<file path="config.mk">
export PLATFORM = ihp-sg13g2
export DESIGN_NAME = tjmono_readout_ctrl
export DESIGN_NICKNAME = d
export VERILOG_FILES = /design/src/rtl/tjmono_readout_pkg.sv /design/src/rtl/tjmono_rx_shift.sv /design/src/rtl/tjmono_readout_ctrl.sv
export SDC_FILE = /design/constraint.sdc
export NUM_CORES = 1
export LEC_CHECK = 0
export BUFFER_PORTS_ARGS = -buffer_cell sg13g2_buf_2
export CAP_MARGIN = 20
export CORE_ASPECT_RATIO = 0.8
export CORE_MARGIN = 24
export CORE_UTILIZATION = 51
export DETAILED_ROUTE_END_ITERATION = 16
export PLACE_DENSITY = 0.77
export REMOVE_ABC_BUFFERS = 1
export SLEW_MARGIN = 20
export SYNTH_ARGS = -nofsm -noshare
export SYNTH_HDL_FRONTEND = slang
export SYNTH_SLANG_ARGS = --single-unit
export TNS_END_PERCENT = 20
</file>
<file path="constraint.sdc">
create_clock -name Clk -period 1.2 [get_ports Clk]
set_clock_uncertainty 0.15 [all_clocks]
set_input_delay 0.24 -clock Clk [delete_from_list [all_inputs] [get_ports Clk]]
set_output_delay 0.24 -clock Clk [all_outputs]
set_load 0.05 [all_outputs]
</file>
<file path="src/rtl/tjmono_readout_pkg.sv">
// Shared types and widths for the pixel-matrix readout controller.
// Hit word layout: {col_addr, col_data}, streamed MSB first.
package tjmono_readout_pkg;

  localparam int COL_ADDR_W = 6;
  localparam int COL_DATA_W = 21;
  localparam int WORD_W     = 27;
  localparam int TS_W       = 16;

  typedef enum logic [2:0] {
    IDLE,
    SETUP,
    READ,
    WAIT,
    SHIFT,
    GAP,
    HOLD
  } state_t;

  typedef struct packed {
    logic [COL_ADDR_W-1:0] col_addr;
    logic [COL_DATA_W-1:0] col_data;
  } hit_word_t;

  // Token synchroniser needs two cycles to see the post-read token.
  function automatic int gap_cycles(input int read_gap);
    return (read_gap > 2) ? read_gap : 2;
  endfunction

endpackage

</file>
<file path="src/rtl/tjmono_rx_shift.sv">
// Serial-to-parallel receiver: 27 samples after start, MSB first.
// done_o is raised during the final sample; word_o is valid with it.
module tjmono_rx_shift
  import tjmono_readout_pkg::*;
(
  input  logic      clk,
  input  logic      rst_n,
  input  logic      start_i,
  input  logic      din_i,
  output logic      done_o,
  output hit_word_t word_o
);

  logic              active_q;
  logic [4:0]        cnt_q;
  logic [WORD_W-2:0] sh_q;

  assign done_o = active_q && (cnt_q == 5'(WORD_W - 1));
  assign word_o = {sh_q, din_i};

  always_ff @(posedge clk or negedge rst_n) begin
    if (!rst_n) begin
      active_q <= 1'b0;
      cnt_q    <= '0;
      sh_q     <= '0;
    end else if (start_i) begin
      active_q <= 1'b1;
      cnt_q    <= '0;
    end else if (active_q) begin
      sh_q  <= {sh_q[WORD_W-3:0], din_i};
      cnt_q <= cnt_q + 5'd1;
      if (done_o) active_q <= 1'b0;
    end
  end

endmodule

</file>
<file path="src/rtl/tjmono_readout_ctrl.sv">
// DAQ-side readout controller: Freeze/Read sequencing, word capture.
// Define TJMONO_READOUT_TIMESTAMP_EN to add the per-frame WordTs output.
module tjmono_readout_ctrl
  import tjmono_readout_pkg::*;
#(
  parameter int READ_LAT     = 2,
  parameter int FREEZE_SETUP = 4,
  parameter int FREEZE_HOLD  = 2,
  parameter int READ_GAP     = 1
) (
  input  logic              Clk,
  input  logic              RstB,
  input  logic              Enable,
  input  logic              TokenIn,
  input  logic              DataIn,
  output logic              Read,
  output logic              Freeze,
  output logic [WORD_W-1:0] WordData,
  output logic              WordValid,
  input  logic              WordReady,
  output logic              Busy,
`ifdef TJMONO_READOUT_TIMESTAMP_EN
  output logic [TS_W-1:0]   WordTs,
`endif
  output logic [15:0]       WordCount
);

  localparam int GAP_CYC = gap_cycles(READ_GAP);
  localparam logic [3:0] SETUP_LAST = 4'(FREEZE_SETUP - 1);
  localparam logic [3:0] WAIT_LAST  = 4'(READ_LAT - 2);
  localparam logic [3:0] GAP_LAST   = 4'(GAP_CYC - 1);
  localparam logic [3:0] HOLD_LAST  = 4'(FREEZE_HOLD - 1);

  state_t     state_q, state_d;
  logic [3:0] cnt_q, cnt_d;
  logic       tok_m_q, tok_s_q;
  logic       read_q, read_d;
  logic       freeze_q, freeze_d;
  logic       busy_q, busy_d;

  hit_word_t   word_q, word_d;
  logic        valid_q, valid_d;
  logic [15:0] count_q, count_d;

  logic      rx_start, rx_done;
  hit_word_t rx_word;
  logic      xfer, out_free;

  assign xfer     = valid_q && WordReady;
  assign out_free = !valid_q || WordReady;
  assign rx_start = (state_q == WAIT) && (state_d == SHIFT);

  always_ff @(posedge Clk or negedge RstB) begin
    if (!RstB) begin
      state_q  <= IDLE;
      cnt_q    <= '0;
      tok_m_q  <= 1'b0;
      tok_s_q  <= 1'b0;
      read_q   <= 1'b0;
      freeze_q <= 1'b0;
      busy_q   <= 1'b0;
    end else begin
      state_q  <= state_d;
      cnt_q    <= cnt_d;
      tok_m_q  <= TokenIn;
      tok_s_q  <= tok_m_q;
      read_q   <= read_d;
      freeze_q <= freeze_d;
      busy_q   <= busy_d;
    end
  end

  always_comb begin
    state_d = state_q;
    cnt_d   = cnt_q;
    unique case (state_q)
      IDLE: begin
        cnt_d = '0;
        if (Enable && tok_s_q) state_d = SETUP;
      end
      SETUP: begin
        if (cnt_q != SETUP_LAST) begin
          cnt_d = cnt_q + 4'd1;
        end else if (out_free) begin
          state_d = READ;
          cnt_d   = '0;
        end
      end
      READ: begin
        state_d = WAIT;
        cnt_d   = '0;
      end
      WAIT: begin
        if (cnt_q != WAIT_LAST) cnt_d = cnt_q + 4'd1;
        else state_d = SHIFT;
      end
      SHIFT: begin
        if (rx_done) begin
          state_d = GAP;
          cnt_d   = '0;
        end
      end
      GAP: begin
        if (cnt_q != GAP_LAST) begin
          cnt_d = cnt_q + 4'd1;
        end else if (!tok_s_q) begin
          state_d = HOLD;
          cnt_d   = '0;
        end else if (out_free) begin
          state_d = READ;
          cnt_d   = '0;
        end
      end
      HOLD: begin
        if (cnt_q != HOLD_LAST) cnt_d = cnt_q + 4'd1;
        else state_d = IDLE;
      end
      default: state_d = IDLE;
    endcase
  end

  always_comb begin
    read_d   = (state_d == READ);
    freeze_d = (state_d != IDLE);
    busy_d   = (state_d != IDLE);
  end

  tjmono_rx_shift u_rx (
    .clk     (Clk),
    .rst_n   (RstB),
    .start_i (rx_start),
    .din_i   (DataIn),
    .done_o  (rx_done),
    .word_o  (rx_word)
  );

  // A freshly captured word wins over the drain of the previous one.
  always_comb begin
    word_d  = word_q;
    valid_d = valid_q;
    count_d = count_q;
    if (xfer && count_q != 16'hFFFF) count_d = count_q + 16'd1;
    if (rx_done) begin
      word_d  = rx_word;
      valid_d = 1'b1;
    end else if (xfer) begin
      valid_d = 1'b0;
    end
  end

  always_ff @(posedge Clk or negedge RstB) begin
    if (!RstB) begin
      word_q  <= '0;
      valid_q <= 1'b0;
      count_q <= '0;
    end else begin
      word_q  <= word_d;
      valid_q <= valid_d;
      count_q <= count_d;
    end
  end

`ifdef TJMONO_READOUT_TIMESTAMP_EN
  logic [TS_W-1:0] ts_q, frame_ts_q, word_ts_q;

  always_ff @(posedge Clk or negedge RstB) begin
    if (!RstB) begin
      ts_q       <= '0;
      frame_ts_q <= '0;
      word_ts_q  <= '0;
    end else begin
      ts_q <= ts_q + 16'd1;
      if (state_q == IDLE && state_d == SETUP) frame_ts_q <= ts_q;
      if (rx_done) word_ts_q <= frame_ts_q;
    end
  end

  assign WordTs = word_ts_q;
`endif

  assign Read      = read_q;
  assign Freeze    = freeze_q;
  assign Busy      = busy_q;
  assign WordData  = word_q;
  assign WordValid = valid_q;
  assign WordCount = count_q;

endmodule

</file>
==> results by stage <==
Finish:
- The area of the multi-input gates is 2610 µm².
- The fill cell instance count of the final layout is 529.
- The area occupied by registers is 4270 µm².
- Compared with the post-synthesis result, the final layout area differs by 29.6%.
- Cells with a size suffix above 1 make up 30.5% of the layout.
- At the end of the flow, the number of nets in the layout was 474.
- The number of antenna diodes is 0.

Logic synthesis:
- The most frequent cell after synthesis is sg13g2_dfrbpq_1.
- Summing the areas of all xor and xnor instances in the mapped netlist gives 2.30% of the synthesized area.
- Synthesis handed over a netlist of 311 instances.
- The simple-gate share of the synthesized area is 13.3%.
- Counting flops and latches in the post-synthesis netlist gives 87.
- In the synthesized netlist the dominant register cell turns out to be sg13g2_dfrbpq_1.
- The synthesized-area fraction occupied by ao, oa, aoi and oai cells is 4.24%.
- The post-synthesis area per instance is 22.3 µm².
- After synthesis, the cell types taking the most area are sg13g2_dfrbpq_1 (61%), sg13g2_mux2_1 (16%), sg13g2_nand2_1 (2.1%).
- After synthesis the cells add up to 6940 µm².
- The mux cell area share after synthesis is 16.0%.
- The number of distinct library cells after synthesis is 31.
- The share of Yosys cell area claimed by the top area cell type is 61.4%.
- The sequential-to-total area share from yosys stat is 61.4%.
- The number of warnings printed during yosys synthesis is 1.
- By area, the combinational part of the netlist is dominated by multiplexers.
- The cell type contributing the most total cell area after synthesis is sg13g2_dfrbpq_1.
- After synthesis, the most frequently instantiated cells are sg13g2_dfrbpq_1 (87), sg13g2_mux2_1 (60), sg13g2_nand2_1 (20).

STA:
- Once routing completed, OpenROAD measured the worst setup slack at -0.0726 ns.
- For the finished layout, the period the worst path requires is 1.27 ns.
- The post-route fraction of the period consumed by the critical path is 106%.
- The highest achievable clock rate is 786 MHz.
- Hold is met by 0.0281 ns.
- At the pin with the least slew margin, the transition time is 0.189 ns.
- The number of max-fanout violations in the final report is 1.
- The final-layout setup total negative slack is -0.432 ns.
- The number of failing hold endpoints at the final stage is 0.
- The number of failing setup endpoints in the final timing report is 13.
- Setup repair after global routing could not meet its margin everywhere.
- The headroom to the max-slew limit is 92.4%.
- The number of slew-limit violations in the final report was 0.

Clock network:
- The clock net sink count is 87.
- After clock tree synthesis, the clock-pin slew on the worst setup and hold paths is 0.04 ns.
- The maximum level of the CTS H-tree is 4.
- The tree is rooted in a sg13g2_buf_4.
- TritonCTS built the clock tree.
- Clock tree synthesis inserted a total of 17 buffers.
- The clock latency reported for the late side of the worst-skew pair is 0.33 ns.
- The clock passes through at most 2 buffers.

Floorplanning:
- The floorplan has 26 rows.
- The die is 152 µm tall.
- The effective utilization at floorplan is 54.3%.
- Measured along the x axis, the die boundary spans 178 µm.
- The number of primary I/O pins is 53.
- During tapcell insertion the tool placed 0 well taps.
- The region available for standard cell placement spans 12800 µm².
- The area of the die is 27200 µm².

Route:
- Detailed routing inserted a total of 2829 vias.
- For this run, the detailed router's first-pass iteration total came to 4.
- The remaining design rule violation count is 0.
- The detailed-route vias per instance is 5.96.
- The initial detailed-routing violation count is 219.
- Once detail routing completed, the nets flagged for antenna violations numbered 0.
- The average detailed-routed wire length per instance is 25.5 µm.
- The final wirelength is 12.1 mm.

Worst setup path:
- The endpoint identified for the worst register-to-register timing path is WordCount[7]$_DFFE_PN0P_.
- The reg-to-reg critical path startpoint is WordCount[1]$_DFFE_PN0P_.
- Along the worst path, the maximum fanout reaches 4.
- The startpoint-to-endpoint class of the critical path is flip-flop to flip-flop.
- The end point of the critical path is WordCount[7]$_DFFE_PN0P_.
- Data on the critical path is required at its endpoint by 1.25 ns.
- STA classifies the critical path endpoint as a flip-flop.
- Across all register-to-register paths, the minimum setup slack is -0.07 ns.
- For the worst setup path, the data arrival time is 1.33 ns.
- The critical path starts at WordCount[1]$_DFFE_PN0P_.
- The cell count of the worst reg-to-reg path is 7.
- The worst setup path is launched from a flip-flop.

Global routing:
- The initial antenna violation count is 0.
- Global routing used 5.98% of the available tracks across all layers.
- The pin count of the biggest net entering global routing is 17.
- After global routing the overflow that remains totals 0.
- The number of global-route vias before repair is 3000.
- The wire length of the first global-routing pass is 18.6 mm.

Hold path:
- The worst hold-check path type is input port to asynchronous set/reset pin.

Power:
- For this design the static power due to leakage is 317 nW.
- The worst ir drop on vdd is 7.45 mV.
- The power density relative to cell area is 1030 nW/µm².

Placement:
- The final weighted congestion in routability-driven placement is 0.497.
- At the placement stage, the worst setup path has a slack of -0.118 ns.
- The number of I/O port buffers is 52.
- The detailed placement HPWL is 9.02 mm.

Outcome:
- The flow ran to the end, but the final reports show violations.
- The checks that failed: fanout limit, setup timing.

Flow run:
- The tool flagged a number of max-cap violations equal to 0.
-- routing by layer --
layer	wire [µm]	up-vias	track usage, %
Metal3	5540	46	10.3
Metal1	-	1492	-
Metal2	6410	1291	14.0
Metal4	183	0	0
Metal5	0	-	0
-- area by class of cell --
class	count	share of cell area (%)
sequential	87	47.5
multi-input combinational	202	29.0
timing repair buffer	150	18.0
clock buffer	17	4.36
inverter	10	0.605
clock inverter	9	0.545
-- sequential cells by signal, summed over array words and instances (netlist names) --
signal         flops
WordValid          1
tok_s_q            1
u_rx.cnt_q         5
tok_m_q            1
WordData          27
Read               1
Busy               1
cnt_q              4
u_rx.active_q      1
state_q            3
u_rx.sh_q         26
WordCount         16
-- kinds of logic (layout without fill, tap and decap cells) --
family,count (synthesis),in the layout
AOI/OAI and AO/OA,30,30
xor gates and xnor gates,11,11
and+or+nand+nor,100,100
muxes,61,61
DFF,87,87
buffers and inverters,22,186
-- metrics by stage --
stage / power, mW / util, % / area (µm²) / instances
after floorplan: 6.55 / - / 6800 / 299
after global placement: 7.24 / 62.7 / 8020 / 438
after detailed placement: 7.31 / 62.7 / 8020 / 438
after CTS: 9.11 / 67.4 / 8610 / 467
after global routing: 9.66 / 70.3 / 8990 / 475
final: 9.24 / 70.3 / 8990 / 475
-- report_power, final --
group	switching, mW	total (mW)	internal [mW]
sequential	0.287	5.15	4.86
combinational	1.13	2.35	1.22
clock	0.717	1.74	1.03
-- worst min path at each step --
stage	slack [ns]	start	end	cells after the start
floorplan	0.03	tok_m_q$_DFF_PN0_	tok_s_q$_DFF_PN0_	0
global placement	0.04	tok_m_q$_DFF_PN0_	tok_s_q$_DFF_PN0_	0
detailed placement	0.03	tok_m_q$_DFF_PN0_	tok_s_q$_DFF_PN0_	0
CTS	0.007	RstB	WordCount[6]$_DFFE_PN0P_	1
global route	0.002	RstB	WordCount[6]$_DFFE_PN0P_	1
finish	0.03	RstB	WordCount[6]$_DFFE_PN0P_	1
-- cell usage in the layout, fill, tap and decap left out, drive strengths merged --
cell / n
buf: 165
dfrbpq: 87
mux2: 61
nand2: 20
inv: 19
nor2: 18
a21oi: 12
o21ai: 11
nor3: 11
nand3: 10
nand4: 8
and2: 7
xor2: 6
nor4: 6
xnor2: 5
nor2b: 5
and3: 3
a21o: 3
a22oi: 3
or3: 3
nand2b: 3
nand3b: 2
and4: 2
dlygate4sd3: 2
or2: 2
a221oi: 1
-- critical path, stage by stage (launching register included) --
cell and delay, ns:
sg13g2_dfrbpq_1 0.19, sg13g2_nand4_1 0.18, sg13g2_buf_2 0.14, sg13g2_nor3_2 0.09, sg13g2_nand2_2 0.12, sg13g2_buf_1 0.11, sg13g2_nor2_2 0.07, sg13g2_xnor2_1 0.10
-- repair_timing --
item,CTS,global route
resized for setup,19,68
pin swaps,7,17
setup buffers,1,8
endpoints found under the setup margin,55,92
hold endpoints to repair,3,0
hold buffers,2,0
(Power assumes the default switching activity.)
